This run uses the IHP SG13G2 PDK with a modified .lib file. The gates' delay, capacitance and power values were changed, so the results differ from those of the original IHP SG13G2. The other PDK files (.lef, .gds, wire RC) are unchanged.

File: src/rtl/cic_mc_pkg.sv
// Shared sizing helpers and the round/shift/saturate arithmetic for the CIC decimator.
package cic_mc_pkg;

  // Wide enough for any supported accumulator plus rounding headroom.
  localparam int unsigned CALC_WIDTH = 64;

  // Ceiling log2; clog2(1) = 0.
  function automatic int unsigned clog2(input int unsigned v);
    int unsigned r;
    r = 0;
    while ((32'd1 << r) < v) r++;
    return r;
  endfunction

  // Accumulator width needed for lossless modular CIC growth.
  function automatic int unsigned acc_width(input int unsigned in_w,
                                            input int unsigned stages,
                                            input int unsigned max_rate);
    return in_w + stages * clog2(max_rate);
  endfunction

  // Accumulator width for the default configuration (18b in, N=3, R<=64).
  localparam int unsigned ACC_WIDTH = acc_width(18, 3, 64);

  // Scaled sample and whether saturation clipped it.
  typedef struct packed {
    logic                          clip;
    logic signed [CALC_WIDTH-1:0]  value;
  } scale_res_t;

  // Round half up at bit s-1, arithmetic shift right by s, saturate to out_w bits.
  function automatic scale_res_t round_shift_sat(input logic signed [CALC_WIDTH-1:0] v,
                                                 input int unsigned s,
                                                 input int unsigned out_w);
    logic signed [CALC_WIDTH-1:0] rnd;
    logic signed [CALC_WIDTH-1:0] sh;
    logic signed [CALC_WIDTH-1:0] max_v;
    logic signed [CALC_WIDTH-1:0] min_v;
    scale_res_t res;
    rnd = v;
    if (s != 0) rnd = v + (64'sd1 <<< (s - 1));
    sh    = rnd >>> s;
    max_v = (64'sd1 <<< (out_w - 1)) - 64'sd1;
    min_v = -(64'sd1 <<< (out_w - 1));
    res.clip  = 1'b0;
    res.value = sh;
    if (sh > max_v) begin
      res.clip  = 1'b1;
      res.value = max_v;
    end else if (sh < min_v) begin
      res.clip  = 1'b1;
      res.value = min_v;
    end
    return res;
  endfunction

endpackage

File: src/rtl/cic_decimator_mc_core.sv
// One channel of the CIC: integrator chain, comb chain and output scaler/register.
module cic_channel_core
  import cic_mc_pkg::*;
#(
  parameter int unsigned IN_WIDTH  = 18,
  parameter int unsigned OUT_WIDTH = 18,
  parameter int unsigned STAGES    = 3,
  parameter int unsigned ACC_W     = 36
) (
  input  logic                        clk,
  input  logic                        rst_n,
  input  logic signed [IN_WIDTH-1:0]  x,
  input  logic                        int_en,
  input  logic                        clr,
  input  logic [STAGES-1:0]           comb_en,
  input  logic                        out_en,
  input  logic                        bypass,
  input  logic [5:0]                  shift,
  output logic signed [OUT_WIDTH-1:0] y,
  output logic                        clip_c
);

  localparam int unsigned MAX_SHIFT = ACC_W - OUT_WIDTH;

  logic signed [ACC_W-1:0]      x_ext;
  logic signed [ACC_W-1:0]      integ_q [STAGES];
  logic signed [ACC_W-1:0]      integ_d [STAGES];
  logic signed [ACC_W-1:0]      comb_q  [STAGES];
  logic signed [ACC_W-1:0]      prev_q  [STAGES];
  logic signed [ACC_W-1:0]      comb_in [STAGES];
  logic signed [CALC_WIDTH-1:0] pre_c;
  int unsigned                  s_eff;
  scale_res_t                   sres;

  assign x_ext = {{(ACC_W-IN_WIDTH){x[IN_WIDTH-1]}}, x};

  // Integrator chain: each stage adds the freshly updated value of the stage before it.
  always_comb begin
    integ_d[0] = integ_q[0] + x_ext;
    for (int k = 1; k < int'(STAGES); k++) integ_d[k] = integ_q[k] + integ_d[k-1];
  end

  // Comb inputs: stage 0 takes the last integrator, later stages take the previous comb.
  always_comb begin
    comb_in[0] = integ_q[STAGES-1];
    for (int k = 1; k < int'(STAGES); k++) comb_in[k] = comb_q[k-1];
  end

  // Integrator and comb state; bypass holds everything at zero.
  always_ff @(posedge clk or negedge rst_n) begin
    if (!rst_n) begin
      for (int k = 0; k < int'(STAGES); k++) begin
        integ_q[k] <= '0;
        comb_q[k]  <= '0;
        prev_q[k]  <= '0;
      end
    end else if (clr) begin
      for (int k = 0; k < int'(STAGES); k++) begin
        integ_q[k] <= '0;
        comb_q[k]  <= '0;
        prev_q[k]  <= '0;
      end
    end else begin
      if (int_en) begin
        for (int k = 0; k < int'(STAGES); k++) integ_q[k] <= integ_d[k];
      end
      for (int k = 0; k < int'(STAGES); k++) begin
        if (comb_en[k]) begin
          comb_q[k] <= comb_in[k] - prev_q[k];
          prev_q[k] <= comb_in[k];
        end
      end
    end
  end

  // Scaler: bypass takes the raw input unshifted, otherwise the last comb with clamped shift.
  always_comb begin
    s_eff = 32'(shift);
    if (32'(shift) > MAX_SHIFT) s_eff = MAX_SHIFT;
    pre_c = '0;
    if (bypass) begin
      pre_c = {{(CALC_WIDTH-IN_WIDTH){x[IN_WIDTH-1]}}, x};
      sres  = round_shift_sat(pre_c, 0, OUT_WIDTH);
    end else begin
      pre_c = {{(CALC_WIDTH-ACC_W){comb_q[STAGES-1][ACC_W-1]}}, comb_q[STAGES-1]};
      sres  = round_shift_sat(pre_c, s_eff, OUT_WIDTH);
    end
    clip_c = sres.clip;
  end

  // Output sample register, loaded only when the pipeline hands over a valid sample.
  always_ff @(posedge clk or negedge rst_n) begin
    if (!rst_n) begin
      y <= '0;
    end else if (out_en) begin
      y <= sres.value[OUT_WIDTH-1:0];
    end
  end

endmodule

File: src/rtl/cic_decimator_mc.sv
// Multi-channel CIC decimator: shared rate counter, valid tags, backpressure and overflow.
module cic_decimator_mc
  import cic_mc_pkg::*;
#(
  parameter int unsigned NUM_CH    = 2,
  parameter int unsigned IN_WIDTH  = 18,
  parameter int unsigned OUT_WIDTH = 18,
  parameter int unsigned STAGES    = 3,
  parameter int unsigned MAX_RATE  = 64
) (
  input  logic                          clk,
  input  logic                          rst_n,
  input  logic                          enable,
  input  logic [7:0]                    cfg_rate,
  input  logic [5:0]                    cfg_shift,
  input  logic                          cfg_bypass,
  input  logic                          clear_status,
  input  logic [NUM_CH*IN_WIDTH-1:0]    s_data,
  input  logic                          s_valid,
  output logic                          s_ready,
  output logic [NUM_CH*OUT_WIDTH-1:0]   m_data,
  output logic                          m_valid,
  input  logic                          m_ready,
  output logic                          overflow,
  output logic [7:0]                    phase
);

  localparam int unsigned ACC_W = acc_width(IN_WIDTH, STAGES, MAX_RATE);

  logic              stall;
  logic              adv;
  logic              accept;
  logic              event_c;
  logic              out_en;
  logic [7:0]        phase_q;
  logic [7:0]        r_lat_q;
  logic [7:0]        r_cfg_c;
  logic [7:0]        r_cur_c;
  logic [STAGES:0]   tag_q;
  logic [STAGES-1:0] comb_en;
  logic [NUM_CH-1:0] clip_c;

  assign stall   = m_valid && !m_ready;
  assign s_ready = rst_n && enable && !stall;
  assign accept  = s_valid && s_ready;
  assign adv     = enable && !stall;
  assign comb_en = {STAGES{adv}} & tag_q[STAGES-1:0];
  assign out_en  = adv && (cfg_bypass ? accept : tag_q[STAGES]);
  assign phase   = phase_q;

  // Effective ratio: 0 acts as 1, anything above MAX_RATE is clamped; latched at phase 0.
  always_comb begin
    r_cfg_c = cfg_rate;
    if (cfg_rate == 8'd0) r_cfg_c = 8'd1;
    else if (32'(cfg_rate) > MAX_RATE) r_cfg_c = 8'(MAX_RATE);
    r_cur_c = (phase_q == 8'd0) ? r_cfg_c : r_lat_q;
    event_c = accept && !cfg_bypass && (phase_q == r_cur_c - 8'd1);
  end

  // Shared rate counter, advanced once per accepted sample.
  always_ff @(posedge clk or negedge rst_n) begin
    if (!rst_n) begin
      phase_q <= 8'd0;
      r_lat_q <= 8'd1;
    end else if (cfg_bypass) begin
      phase_q <= 8'd0;
    end else if (accept) begin
      if (phase_q == 8'd0) r_lat_q <= r_cfg_c;
      phase_q <= event_c ? 8'd0 : phase_q + 8'd1;
    end
  end

  // Valid tags: bit 0 marks a decimated integrator value, bit k+1 marks comb stage k output.
  always_ff @(posedge clk or negedge rst_n) begin
    if (!rst_n) begin
      tag_q <= '0;
    end else if (cfg_bypass) begin
      tag_q <= '0;
    end else if (adv) begin
      tag_q <= {tag_q[STAGES-1:0], event_c};
    end
  end

  // Output valid handshake and sticky overflow (a new clip beats a simultaneous clear).
  always_ff @(posedge clk or negedge rst_n) begin
    if (!rst_n) begin
      m_valid  <= 1'b0;
      overflow <= 1'b0;
    end else begin
      if (adv) m_valid <= cfg_bypass ? accept : tag_q[STAGES];
      else if (m_ready) m_valid <= 1'b0;
      if (out_en && (|clip_c)) overflow <= 1'b1;
      else if (clear_status) overflow <= 1'b0;
    end
  end

  // Per-channel datapaths sharing the control above.
  for (genvar ch = 0; ch < NUM_CH; ch++) begin : g_ch
    logic signed [OUT_WIDTH-1:0] y;
    cic_channel_core #(
      .IN_WIDTH (IN_WIDTH),
      .OUT_WIDTH(OUT_WIDTH),
      .STAGES   (STAGES),
      .ACC_W    (ACC_W)
    ) u_core (
      .clk    (clk),
      .rst_n  (rst_n),
      .x      (s_data[ch*IN_WIDTH +: IN_WIDTH]),
      .int_en (accept && !cfg_bypass),
      .clr    (cfg_bypass),
      .comb_en(comb_en),
      .out_en (out_en),
      .bypass (cfg_bypass),
      .shift  (cfg_shift),
      .y      (y),
      .clip_c (clip_c[ch])
    );
    assign m_data[ch*OUT_WIDTH +: OUT_WIDTH] = y;
  end

endmodule

File: config.mk
export PLATFORM = ihp-sg13g2
export DESIGN_NAME = cic_decimator_mc
export DESIGN_NICKNAME = d
export VERILOG_FILES = /design/src/rtl/cic_mc_pkg.sv /design/src/rtl/cic_decimator_mc_core.sv /design/src/rtl/cic_decimator_mc.sv
export SDC_FILE = /design/constraint.sdc
export NUM_CORES = 2
export LEC_CHECK = 0
export ABC_CLOCK_PERIOD_IN_PS = 11200
export BUFFER_PORTS_ARGS = -buffer_cell sg13g2_buf_2
export CAP_MARGIN = 5
export CORE_MARGIN = 30
export CORE_UTILIZATION = 35
export DETAILED_ROUTE_END_ITERATION = 7
export LIB_FILES = /design/modified/sg13g2_stdcell_typ_1p20V_25C.lib
export MAX_ROUTING_LAYER = Metal4
export RECOVER_POWER = 50
export SLEW_MARGIN = 0
export SYNTH_ARGS = -nofsm -noshare
export SYNTH_HDL_FRONTEND = slang
export SYNTH_HIERARCHICAL = 1
export SYNTH_SLANG_ARGS = --single-unit
File: constraint.sdc
create_clock -name clk -period 11.2 [get_ports clk]
set_clock_uncertainty 0.1 [all_clocks]
set_input_delay 0 -clock clk [delete_from_list [all_inputs] [get_ports clk]]
set_output_delay 0 -clock clk [all_outputs]
set_load 0.01 [all_outputs]
File: ihp-sg13g2_excerpts/config.mk
# From ihp-sg13g2/config.mk (excerpt)
# A value set with ?= is a default, which the design's own settings replace.
export DONT_USE_CELLS += \
sg13g2_lgcp_1 \
sg13g2_sighold \
sg13g2_slgcp_1 \
sg13g2_dfrbp_2
export MIN_ROUTING_LAYER    ?= Metal2
export MAX_ROUTING_LAYER    ?= Metal5
File: ihp-sg13g2_excerpts/tech.lef
# From ihp-sg13g2/lef/sg13g2_tech.lef (excerpt)
LAYER Metal1
  TYPE ROUTING ;
  DIRECTION HORIZONTAL ;
  PITCH 0.42 ;
  WIDTH 0.16 ;
END Metal1
LAYER Metal2
  TYPE ROUTING ;
  DIRECTION VERTICAL ;
  PITCH 0.48 ;
  WIDTH 0.20 ;
END Metal2
LAYER Metal3
  TYPE ROUTING ;
  DIRECTION HORIZONTAL ;
  PITCH 0.42 ;
  WIDTH 0.20 ;
END Metal3
LAYER Metal4
  TYPE ROUTING ;
  DIRECTION VERTICAL ;
  PITCH 0.48 ;
  WIDTH 0.20 ;
END Metal4
LAYER Metal5
  TYPE ROUTING ;
  DIRECTION HORIZONTAL ;
  PITCH 0.42 ;
  WIDTH 0.20 ;
END Metal5
# From ihp-sg13g2/lef/sg13g2_stdcell.lef (excerpt)
SITE CoreSite
  CLASS CORE ;
  SIZE 0.48 BY 3.78 ;
END CoreSite
File: ihp-sg13g2_excerpts/setRC.tcl
# From ihp-sg13g2/setRC.tcl (excerpt)
# kohm/um and pF/um, for estimates until the routed wires are extracted.
set_layer_rc -layer Metal2 -resistance 2.53519E-03 -capacitance 1.69121E-04
set_layer_rc -layer Metal3 -resistance 1.54329E-03 -capacitance 1.82832E-04
set_layer_rc -layer Metal4 -resistance 6.31424E-04 -capacitance 1.66454E-04
set_layer_rc -layer Metal5 -resistance 6.84051E-04 -capacitance 8.57431E-05
set_wire_rc -signal -resistance 2.07259E-03 -capacitance 1.73072E-04
set_wire_rc -clock -resistance 2.48603E-03 -capacitance 1.44812E-04
File: ihp-sg13g2_excerpts/modified/cells.lib
/* Modified .lib (not the original IHP SG13G2 values) */
/* An excerpt, not the whole library; the values are the modified ones that the flow read. Cells:
   for some kinds of gate, the type with the most instances after synthesis. Some cells of the worst
   setup path after synthesis are included. Some of that path's arcs have their delay table, with
   only the index points near the path's slews and loads. Where several tables fit an arc's edges,
   the slowest sets its delay; tables that set no delay on this path are left out. Further tables
   are examples, with their first few index points only. Other cells, attributes and tables are
   omitted. */
/* /design/modified/sg13g2_stdcell_typ_1p20V_25C.lib (modified) */
library (sg13g2_stdcell_typ_1p20V_25C) {
  delay_model : table_lookup;
  capacitive_load_unit (1,pf);
  leakage_power_unit : "1pW";
  time_unit : "1ns";
  voltage_unit : "1V";
  input_threshold_pct_fall : 50;
  input_threshold_pct_rise : 50;
  nom_voltage : 1.2;
  output_threshold_pct_fall : 50;
  output_threshold_pct_rise : 50;
  slew_lower_threshold_pct_fall : 20;
  slew_lower_threshold_pct_rise : 20;
  slew_upper_threshold_pct_fall : 80;
  slew_upper_threshold_pct_rise : 80;
  power_lut_template (POWER_7x7ds1) {
    variable_1 : input_transition_time;
    variable_2 : total_output_net_capacitance;
  }
  lu_table_template (TIMING_DELAY_7x7ds1) {
    variable_1 : input_net_transition;
    variable_2 : total_output_net_capacitance;
  }
  power_lut_template (passive_POWER_7x1ds1) {
    variable_1 : input_transition_time;
  }
  cell (sg13g2_a21oi_1) {
    area : 9.072;
    cell_leakage_power : 195.756;
    pin (Y) {
      direction : "output";
      function : "!((A1*A2)+B1)";
      internal_power () {
        related_pin : "B1";
        rise_power (POWER_7x7ds1) {
          index_1 ("0.0186, 0.0966, 0.174");
          index_2 ("0.001, 0.0234, 0.039");
          values ( \
            "0.00326307, 0.00391413, 0.00385407", \
            "0.00317658, 0.00355201, 0.0036219", \
            "0.00340066, 0.00344063, 0.00352721" \
          );
        }
      }
    }
    pin (A1) {
      direction : "input";
      capacitance : 0.00349615;
    }
    pin (A2) {
      direction : "input";
      capacitance : 0.00353741;
    }
    pin (B1) {
      direction : "input";
      capacitance : 0.00333882;
    }
  }
  cell (sg13g2_a221oi_1) {
    area : 14.5152;
    pin (Y) {
      direction : "output";
      function : "!((A1*A2)+(B1*B2)+C1)";
      timing () {
        related_pin : "B1";
        timing_sense : negative_unate;
        timing_type : combinational;
        when : "(A1 * !A2 * B2 * !C1)";
        cell_rise (TIMING_DELAY_7x7ds1) {
          index_1 ("0.0186, 0.0966, 0.174");
          index_2 ("0.001, 0.0234");
          values ( \
            "0.122158, 0.379177", \
            "0.156294, 0.417216", \
            "0.18123, 0.450454" \
          );
        }
      }
    }
    pin (A1) {
      direction : "input";
      capacitance : 0.0034412;
    }
    pin (A2) {
      direction : "input";
      capacitance : 0.00348287;
    }
    pin (B1) {
      direction : "input";
      capacitance : 0.00339245;
    }
    pin (B2) {
      direction : "input";
      capacitance : 0.00350388;
    }
    pin (C1) {
      direction : "input";
      capacitance : 0.00331284;
    }
  }
  cell (sg13g2_and2_1) {
    area : 9.072;
    cell_leakage_power : 242.194;
    pin (X) {
      direction : "output";
      function : "(A*B)";
      timing () {
        related_pin : "A";
        timing_sense : positive_unate;
        timing_type : combinational;
        cell_rise (TIMING_DELAY_7x7ds1) {
          index_1 ("0.0186, 0.0966, 0.174");
          index_2 ("0.001, 0.0234");
          values ( \
            "0.0848608, 0.172905", \
            "0.126064, 0.215354", \
            "0.153102, 0.24345" \
          );
        }
      }
    }
    pin (A) {
      direction : "input";
      capacitance : 0.00333075;
    }
    pin (B) {
      direction : "input";
      capacitance : 0.00332232;
    }
  }
  cell (sg13g2_buf_1) {
    area : 7.2576;
    cell_leakage_power : 197.467;
    pin (X) {
      direction : "output";
      function : "A";
    }
    pin (A) {
      direction : "input";
      capacitance : 0.00262553;
    }
  }
  cell (sg13g2_buf_4) {
    area : 14.5152;
    pin (X) {
      direction : "output";
      function : "A";
      timing () {
        related_pin : "A";
        timing_sense : positive_unate;
        timing_type : combinational;
        cell_fall (TIMING_DELAY_7x7ds1) {
          index_1 ("0.0186, 0.0966, 0.174");
          index_2 ("0.001, 0.0936, 0.156");
          values ( \
            "0.0861735, 0.174771, 0.223641", \
            "0.137786, 0.227776, 0.276862", \
            "0.171844, 0.264713, 0.313755" \
          );
        }
      }
    }
    pin (A) {
      direction : "input";
      capacitance : 0.00429449;
    }
  }
  cell (sg13g2_dfrbpq_1) {
    area : 48.9888;
    cell_leakage_power : 1281.4;
    pin (Q) {
      direction : "output";
      function : "IQ";
      timing () {
        related_pin : "CLK";
        timing_sense : non_unate;
        timing_type : rising_edge;
        cell_rise (TIMING_DELAY_7x7ds1) {
          index_1 ("0.0186, 0.0966, 0.174");
          index_2 ("0.001, 0.0234, 0.039");
          values ( \
            "0.178196, 0.252574, 0.301954", \
            "0.221027, 0.29606, 0.345573", \
            "0.250289, 0.325185, 0.374685" \
          );
        }
      }
    }
    pin (CLK) {
      direction : "input";
      capacitance : 0.0034898;
      internal_power () {
        rise_power (passive_POWER_7x1ds1) {
          index_1 ("0.0186, 0.0966, 0.174");
          values ( \
            "0.0112677, 0.0108737, 0.0109006" \
          );
        }
      }
    }
    pin (D) {
      direction : "input";
      capacitance : 0.00178872;
    }
    pin (RESET_B) {
      direction : "input";
      capacitance : 0.00640919;
    }
    ff (IQ,IQN) {
      clear : "RESET_B'";
      clocked_on : "CLK";
      next_state : "D";
    }
  }
  cell (sg13g2_inv_1) {
    area : 5.4432;
    cell_leakage_power : 163.808;
    pin (Y) {
      direction : "output";
      function : "!(A)";
      timing () {
        related_pin : "A";
        timing_sense : negative_unate;
        timing_type : combinational;
        cell_rise (TIMING_DELAY_7x7ds1) {
          index_1 ("0.0186, 0.0966, 0.174");
          index_2 ("0.001, 0.0234");
          values ( \
            "0.0304358, 0.125647", \
            "0.0589534, 0.188521", \
            "0.0731998, 0.238324" \
          );
        }
      }
    }
    pin (A) {
      direction : "input";
      capacitance : 0.00378503;
    }
  }
  cell (sg13g2_mux2_1) {
    area : 18.144;
    cell_leakage_power : 581.36;
    pin (X) {
      direction : "output";
      function : "(!S*A0)+(S*A1)";
      timing () {
        related_pin : "A0";
        timing_sense : positive_unate;
        timing_type : combinational;
        cell_rise (TIMING_DELAY_7x7ds1) {
          index_1 ("0.0186, 0.0966");
          index_2 ("0.001, 0.0234");
          values ( \
            "0.0629876, 0.119291", \
            "0.0913016, 0.14787" \
          );
        }
      }
    }
    pin (A0) {
      direction : "input";
      capacitance : 0.00297519;
    }
    pin (A1) {
      direction : "input";
      capacitance : 0.00308653;
    }
    pin (S) {
      direction : "input";
      capacitance : 0.00540383;
    }
  }
  cell (sg13g2_nand2_1) {
    area : 7.2576;
    cell_leakage_power : 137.305;
    pin (Y) {
      direction : "output";
      function : "!(A*B)";
    }
    pin (A) {
      direction : "input";
      capacitance : 0.00380943;
    }
    pin (B) {
      direction : "input";
      capacitance : 0.00393112;
    }
  }
  cell (sg13g2_nand3_1) {
    area : 9.072;
    pin (Y) {
      direction : "output";
      function : "!(A*B*C)";
      timing () {
        related_pin : "C";
        timing_sense : negative_unate;
        timing_type : combinational;
        cell_fall (TIMING_DELAY_7x7ds1) {
          index_1 ("0.0186, 0.0966, 0.174, 0.3294");
          index_2 ("0.001, 0.0234, 0.039");
          values ( \
            "0.0725819, 0.244492, 0.362513", \
            "0.105274, 0.284179, 0.402833", \
            "0.126859, 0.317732, 0.437949", \
            "0.156526, 0.375195, 0.502337" \
          );
        }
      }
    }
    pin (A) {
      direction : "input";
      capacitance : 0.0038013;
    }
    pin (B) {
      direction : "input";
      capacitance : 0.00397253;
    }
    pin (C) {
      direction : "input";
      capacitance : 0.0039325;
    }
  }
  cell (sg13g2_nor2_1) {
    area : 7.2576;
    cell_leakage_power : 166.676;
    pin (Y) {
      direction : "output";
      function : "!(A+B)";
    }
    pin (A) {
      direction : "input";
      capacitance : 0.00395288;
    }
    pin (B) {
      direction : "input";
      capacitance : 0.00379478;
    }
  }
  cell (sg13g2_nor3_2) {
    area : 16.3296;
    pin (Y) {
      direction : "output";
      function : "!(A+B+C)";
      timing () {
        related_pin : "A";
        timing_sense : negative_unate;
        timing_type : combinational;
        cell_rise (TIMING_DELAY_7x7ds1) {
          index_1 ("0.0966, 0.174");
          index_2 ("0.001, 0.0468");
          values ( \
            "0.119562, 0.380357", \
            "0.138317, 0.407746" \
          );
        }
      }
    }
    pin (A) {
      direction : "input";
      capacitance : 0.0074876;
    }
    pin (B) {
      direction : "input";
      capacitance : 0.00747734;
    }
    pin (C) {
      direction : "input";
      capacitance : 0.0072434;
    }
  }
  cell (sg13g2_o21ai_1) {
    area : 9.072;
    cell_leakage_power : 302.67;
    pin (Y) {
      direction : "output";
      function : "!((A1+A2)*B1)";
      timing () {
        related_pin : "B1";
        timing_sense : negative_unate;
        timing_type : combinational;
        when : "(!A1 * A2)";
        cell_fall (TIMING_DELAY_7x7ds1) {
          index_1 ("0.0966, 0.174, 0.3294");
          index_2 ("0.001, 0.0234");
          values ( \
            "0.0564506, 0.181396", \
            "0.0685922, 0.218524", \
            "0.0841264, 0.275777" \
          );
        }
      }
    }
    pin (A1) {
      direction : "input";
      capacitance : 0.00401214;
    }
    pin (A2) {
      direction : "input";
      capacitance : 0.00397531;
    }
    pin (B1) {
      direction : "input";
      capacitance : 0.00381946;
    }
  }
  cell (sg13g2_or2_1) {
    area : 9.072;
    cell_leakage_power : 225.194;
    pin (X) {
      direction : "output";
      function : "(A+B)";
      timing () {
        related_pin : "B";
        timing_sense : positive_unate;
        timing_type : combinational;
        cell_fall (TIMING_DELAY_7x7ds1) {
          index_1 ("0.174, 0.3294");
          index_2 ("0.001, 0.0234");
          values ( \
            "0.206748, 0.305472", \
            "0.255357, 0.358518" \
          );
        }
      }
    }
    pin (A) {
      direction : "input";
      capacitance : 0.00249344;
    }
    pin (B) {
      direction : "input";
      capacitance : 0.00232009;
    }
  }
  cell (sg13g2_xnor2_1) {
    area : 14.5152;
    cell_leakage_power : 449.912;
    pin (Y) {
      direction : "output";
      function : "!(A^B)";
      timing () {
        related_pin : "A";
        timing_sense : non_unate;
        timing_type : combinational;
        cell_fall (TIMING_DELAY_7x7ds1) {
          index_1 ("0.0966, 0.174, 0.3294, 0.6408");
          index_2 ("0.001, 0.0234");
          values ( \
            "0.111877, 0.261773", \
            "0.139116, 0.30799", \
            "0.17673, 0.384501", \
            "0.225674, 0.504564" \
          );
        }
      }
      internal_power () {
        related_pin : "B";
        rise_power (POWER_7x7ds1) {
          index_1 ("0.0186, 0.0966, 0.174");
          index_2 ("0.001, 0.0234");
          values ( \
            "0.0100229, 0.00998122", \
            "0.00959801, 0.00979665", \
            "0.00960504, 0.00981422" \
          );
        }
      }
    }
    pin (A) {
      direction : "input";
      capacitance : 0.00680237;
    }
    pin (B) {
      direction : "input";
      capacitance : 0.00615686;
    }
  }
}
# results with the modified .lib
=== Cells and area after synthesis, for the excerpt's cell types ===
{| class="wikitable"
|+ Cells by type
! cell type !! number !! total area (um^2)
|-
| nor2_1 || 1033 || 7497.1
|-
| nand2_1 || 994 || 7214.1
|-
| buf_1 || 866 || 6285.1
|-
| a21oi_1 || 859 || 7792.8
|-
| dfrbpq_1 || 706 || 34586.1
|-
| o21ai_1 || 621 || 5633.7
|-
| xnor2_1 || 596 || 8651.1
|-
| inv_1 || 320 || 1741.8
|-
| nand3_1 || 221 || 2004.9
|-
| a221oi_1 || 157 || 2278.9
|-
| and2_1 || 155 || 1406.2
|-
| mux2_1 || 104 || 1887.0
|-
| or2_1 || 100 || 907.2
|-
| buf_4 || 57 || 827.4
|-
| nor3_2 || 14 || 228.6
|-
| other types (27) || 1948 || 21598.9
|-
| total || 8751 || 110540.8
|}

=== Slew, load and delay along the worst setup path after synthesis ===
OpenSTA, ideal clock, no wires.

* Path type: reg2reg
* Clock arrival at the launching flip-flop: 0.0000 ns

{| class="wikitable"
|+ Arcs
! cell type !! timing arc !! edge in and out !! input slew (ns) !! fanout !! output load (pF) !! cell delay (ns) !! arrival at the output (ns)
|-
| dfrbpq_1 || CLK to Q || rise to rise || 0.0000 || 1 || 0.0101 || 0.1981 || 0.1981
|-
| buf_8 || A to X || rise to rise || 0.0594 || 8 || 0.0372 || 0.1241 || 0.3222
|-
| o21ai_1 || A2 to Y || rise to fall || 0.0463 || 1 || 0.0041 || 0.0674 || 0.3896
|-
| buf_4 || A to X || fall to fall || 0.0513 || 6 || 0.0203 || 0.1264 || 0.5160
|-
| a221oi_1 || B1 to Y || fall to rise || 0.0434 || 1 || 0.0039 || 0.1667 || 0.6828
|-
| o21ai_1 || B1 to Y || rise to fall || 0.1540 || 4 || 0.0137 || 0.1470 || 0.8298
|-
| a221oi_1 || B1 to Y || fall to rise || 0.1212 || 1 || 0.0101 || 0.2713 || 1.1011
|-
| buf_8 || A to X || rise to rise || 0.2494 || 9 || 0.0437 || 0.2118 || 1.3129
|-
| a21o_1 || A2 to X || rise to rise || 0.0618 || 1 || 0.0045 || 0.1460 || 1.4589
|-
| buf_4 || A to X || rise to rise || 0.0444 || 7 || 0.0246 || 0.1435 || 1.6024
|-
| a21o_1 || A1 to X || rise to rise || 0.0585 || 1 || 0.0045 || 0.1410 || 1.7434
|-
| buf_4 || A to X || rise to rise || 0.0445 || 5 || 0.0178 || 0.1359 || 1.8793
|-
| [... 16 more ...] || -- || -- || -- || -- || -- || -- || --
|-
| buf_4 || A to X || rise to rise || 0.1014 || 4 || 0.0175 || 0.1768 || 4.7973
|-
| a221oi_1 || A2 to Y || rise to fall || 0.0525 || 1 || 0.0076 || 0.1274 || 4.9247
|-
| nor3_2 || A to Y || fall to rise || 0.1308 || 6 || 0.0267 || 0.2763 || 5.2011
|-
| xnor2_1 || A to Y || rise to fall || 0.2595 || 5 || 0.0230 || 0.3466 || 5.5477
|-
| or2_1 || B to X || fall to fall || 0.2534 || 1 || 0.0098 || 0.2711 || 5.8188
|-
| buf_8 || A to X || fall to fall || 0.0791 || 4 || 0.0148 || 0.1336 || 5.9524
|-
| nand3_1 || C to Y || fall to rise || 0.0322 || 1 || 0.0072 || 0.0699 || 6.0223
|-
| a21oi_2 || A2 to Y || rise to fall || 0.0726 || 2 || 0.0079 || 0.0970 || 6.1193
|-
| nor2_1 || A to Y || fall to rise || 0.0742 || 3 || 0.0101 || 0.1437 || 6.2629
|-
| nand3_1 || C to Y || rise to fall || 0.1356 || 1 || 0.0061 || 0.1585 || 6.4215
|-
| xnor2_1 || B to Y || fall to fall || 0.1155 || 1 || 0.0037 || 0.1745 || 6.5960
|-
| nor2_1 || B to Y || fall to rise || 0.0753 || 1 || 0.0018 || 0.0718 || 6.6677
|}

* Arrival: 6.6677 ns
* Data required time: 10.9508 ns
* Slack: 4.2831 ns

# results with the modified .lib
==> impl_metrics.tcl <==
set metrics [dict create \
    worstReg2RegStart "g_ch[0].u_core/integ_q[76]" \
    tritoncts_clock_tree "built" \
    critical_path.most_common_cell "a221oi_1" \
    r2r_end "g_ch[0].u_core/comb_in[107]" \
    placer_congestion_estimate 0.6073 \
    rsz0062_at_grt "no" \
    synth.avg_cell_area_um2 12.63 \
    startpoint_type "primary input" \
    clk_latency_ps 580 \
    muxShareOfSynthArea_pct 1.810 \
    syn2layout_area_growth_pct 2.436 \
    ant_nets 0 \
    slew-limit-headroom_pct 55.32 \
    power_density_nw_per_um2 67.57 \
    post_drt_wl_per_cell_um 26.29 \
    mostFrequentLayoutCell "nor2_1" \
    multiInputGateArea_um2 65470 \
    max_freq_mhz 111.5 \
    critical_path_required_ps 11510 \
    min-delay-start "s_data[26]" \
    clock_tree_sinks 706 \
    cp_max_stage_cell "a221oi_1" \
    grt.total_usage_pct 10.01 \
    detailroute.via_count 57333 \
    finalWorstPathRequiredPeriod_ps 8967 \
    timing.final.crit_share_pct 80.07 \
    max_cap_violations 0 \
    floorplan.tapcells 0 \
    synth_compound_area_share_pct 16.94 \
    drtPass1Iterations 6 \
    portBuffers 103 \
    grt_pass1_wl_um 355500 \
    post_cts_resize_count 0 \
    synth_sequential_area_ratio_pct 31.29 \
    net_count_after_synthesis 8808 \
    number_of_design_rule_violations_left_after_detail_routing 0 \
    setup_viol 0 \
    setup.worst_path.class "primary input to flop" \
    grt_start_max_net_pins 17 \
    dp.final_hpwl_um 180400 \
    gr-total-overflow 0 \
    holdPathStages 4 \
    final_hold_viol_count 0 \
    postCtsSetupBuffers 0 \
    clk_pin_slew_ps 40 \
    layout.cells.most_common_list "nor2_1 (1033), nand2_1 (994), a21oi_1 (860)" \
    min_delay_worst_endpoint "g_ch[1].u_core/y[8]" \
    post_dp_cell_area_um2 107200 \
    cts-root-buf "buf_16" \
    post_synth_xor_area_fraction_pct 10.26 \
    worst_hold_path_type "primary input to flop" \
    crit_path_end_kind "flop" \
    regArea_um2 34590 \
    dieHeight_um 622.0 \
    place_inst 8413 \
    post_synth_and_or_nand_nor_area_fraction_pct 30.23 \
    run_status "finished, violations left" \
    die_outline_width_um 622.0 \
    yosys_register_bits 706 \
    fanout_violations 1 \
    report.final.slew_viol_count 0 \
    fp.dieArea_um2 386900 \
    yosys_most_used_dff "dfrbpq_1" \
    worst_path_largest_cell_delay_ps 640 \
    ys_types 42 \
    critical_path_arrival_ps 9280 \
    violations "max-fanout violations" \
    core-area_um2 314200 \
    r2r_slack_ps 2320 \
    core.rowCount 148 \
    detailedRoute.firstIterationViolations 3640 \
    timing.reg2reg.worst_path_depth 30 \
    yosysWarningCount 5 \
    ports 104 \
    cellLeakagePower_uw 18.55 \
    finish.net_count 8635 \
    timing.setup.tns_ps 0 \
    starting_density_pct 35.18 \
    syn-instance-count 8751 \
    cts_made_buffers 106 \
    stdcell_count 8590 \
    cp_max_fo 8 \
    via_per_inst 6.674 \
    htree_levels 4 \
    dominant_combinational_cell_family_by_area_after_synthesis "simple AND/OR/NAND/NOR gates" \
    peakVddDrop_v 0.005178 \
    wl_um 225800 \
    fin_area_um2 113200 \
    number_of_antenna_violations_at_the_first_check_in_global_routing 9 \
    final_layout_size_suffix_gt1_share_pct 2.877 \
    cts_buffer_depth 3 \
    first_global_vias 55209 \
    synthesis.area_um2 110500 \
    fill_cells 20461 \
    tightest_slew_ps 1120 \
]
[sequential cells by signal, indices dropped and copies added (netlist names)]
register / flops
g_ch.u_core/y: 36
g_ch.u_core/comb_q: 72
m_valid: 1
g_ch.u_core/prev_q: 216
g_ch.u_core/comb_in: 216
tag_q: 4
g_ch.u_core/integ_q: 144
phase: 8
r_lat_q: 8
overflow: 1
[through the flow]
| stage | hold WS [ps] | power (uW) | utilization [%] | worst slack, ps |
|---|---|---|---|---|
| 4_1_cts | 6.415 | 7671 | 36.07 | 2338 |
| 3_3_place_gp | 117.5 | 4452 | 34.12 | 2630 |
| 2_1_floorplan | -31.34 | 4258 | - | 4283 |
| 6_report | 131.5 | 7651 | 36.04 | 2233 |
| 3_5_place_dp | 125.5 | 4468 | 34.12 | 2214 |
| 5_1_grt | 74.85 | 7836 | 36.04 | 1461 |
[synth_stat cells, types with 185 or more instances]
cell type,n,area (um^2)
nor2b_1,247,2241
inv_1,320,1742
nand2b_1,387,3511
buf_1,866,6285
nor2_1,1033,7497
xor2_1,185,2685
a21oi_1,859,7793
o21ai_1,621,5634
dfrbpq_1,706,34590
nor3_1,248,2250
xnor2_1,596,8651
nand2_1,994,7214
nand3_1,221,2005
[worst max path at each step]
stage / cells after the start / endpoint / slack (ps) / start
finish: 31 / g_ch[1].u_core/comb_in[105] / 2230 / s_data[24]
CTS: 30 / g_ch[0].u_core/comb_in[107] / 2340 / g_ch[0].u_core/integ_q[76]
global placement: 34 / g_ch[0].u_core/y[10] / 2630 / cfg_shift[2]
global route: 30 / g_ch[0].u_core/comb_in[107] / 1460 / g_ch[0].u_core/integ_q[76]
floorplan: 39 / g_ch[0].u_core/comb_in[105] / 4280 / g_ch[0].u_core/integ_q[74]
detailed placement: 34 / g_ch[0].u_core/y[9] / 2210 / cfg_shift[2]
[worst max-delay path, delay by kind of cell]
family          cells  cell delay [ps]
xor+xnor            4             1230
simple gates       12             3360
buf+inv             3             1110
compound gates     12             3550
[power by group]
part	internal, uW	total [uW]	switching, uW
combinational	330	839	507
clock	2280	3210	913
sequential	3540	3600	54.0
total	6160	7650	1470
[cell families after synthesis]
family	after synthesis
simple gates	3898
buf+inv	1375
compound gates	1884
mux	107
flops	706
xor+xnor	781
[cell type report]
type | count | share of cell area [%]
Timing Repair Buffer | 771 | 5.485
Multi-Input combinational cell | 6670 | 57.82
Antenna cell | 6 | 0.02884
Sequential cell | 706 | 30.54
Inverter | 323 | 1.556
Clock buffer | 114 | 4.567
[layer usage]
metal | vias up | GRT usage [%] | routed length (um)
Metal1 | 29165 | - | -
Metal3 | 1657 | 11.57 | 98690
Metal4 | 0 | 0.3508 | 10320
Metal2 | 26511 | 17.74 | 116800
Metal5 | - | - | 0
[repair_timing]
action	4_1_cts	5_1_grt
hold endpoints to repair	80	0
hold buffers	57	0
setup endpoints to repair	0	0
(Power assumes the default switching activity.)
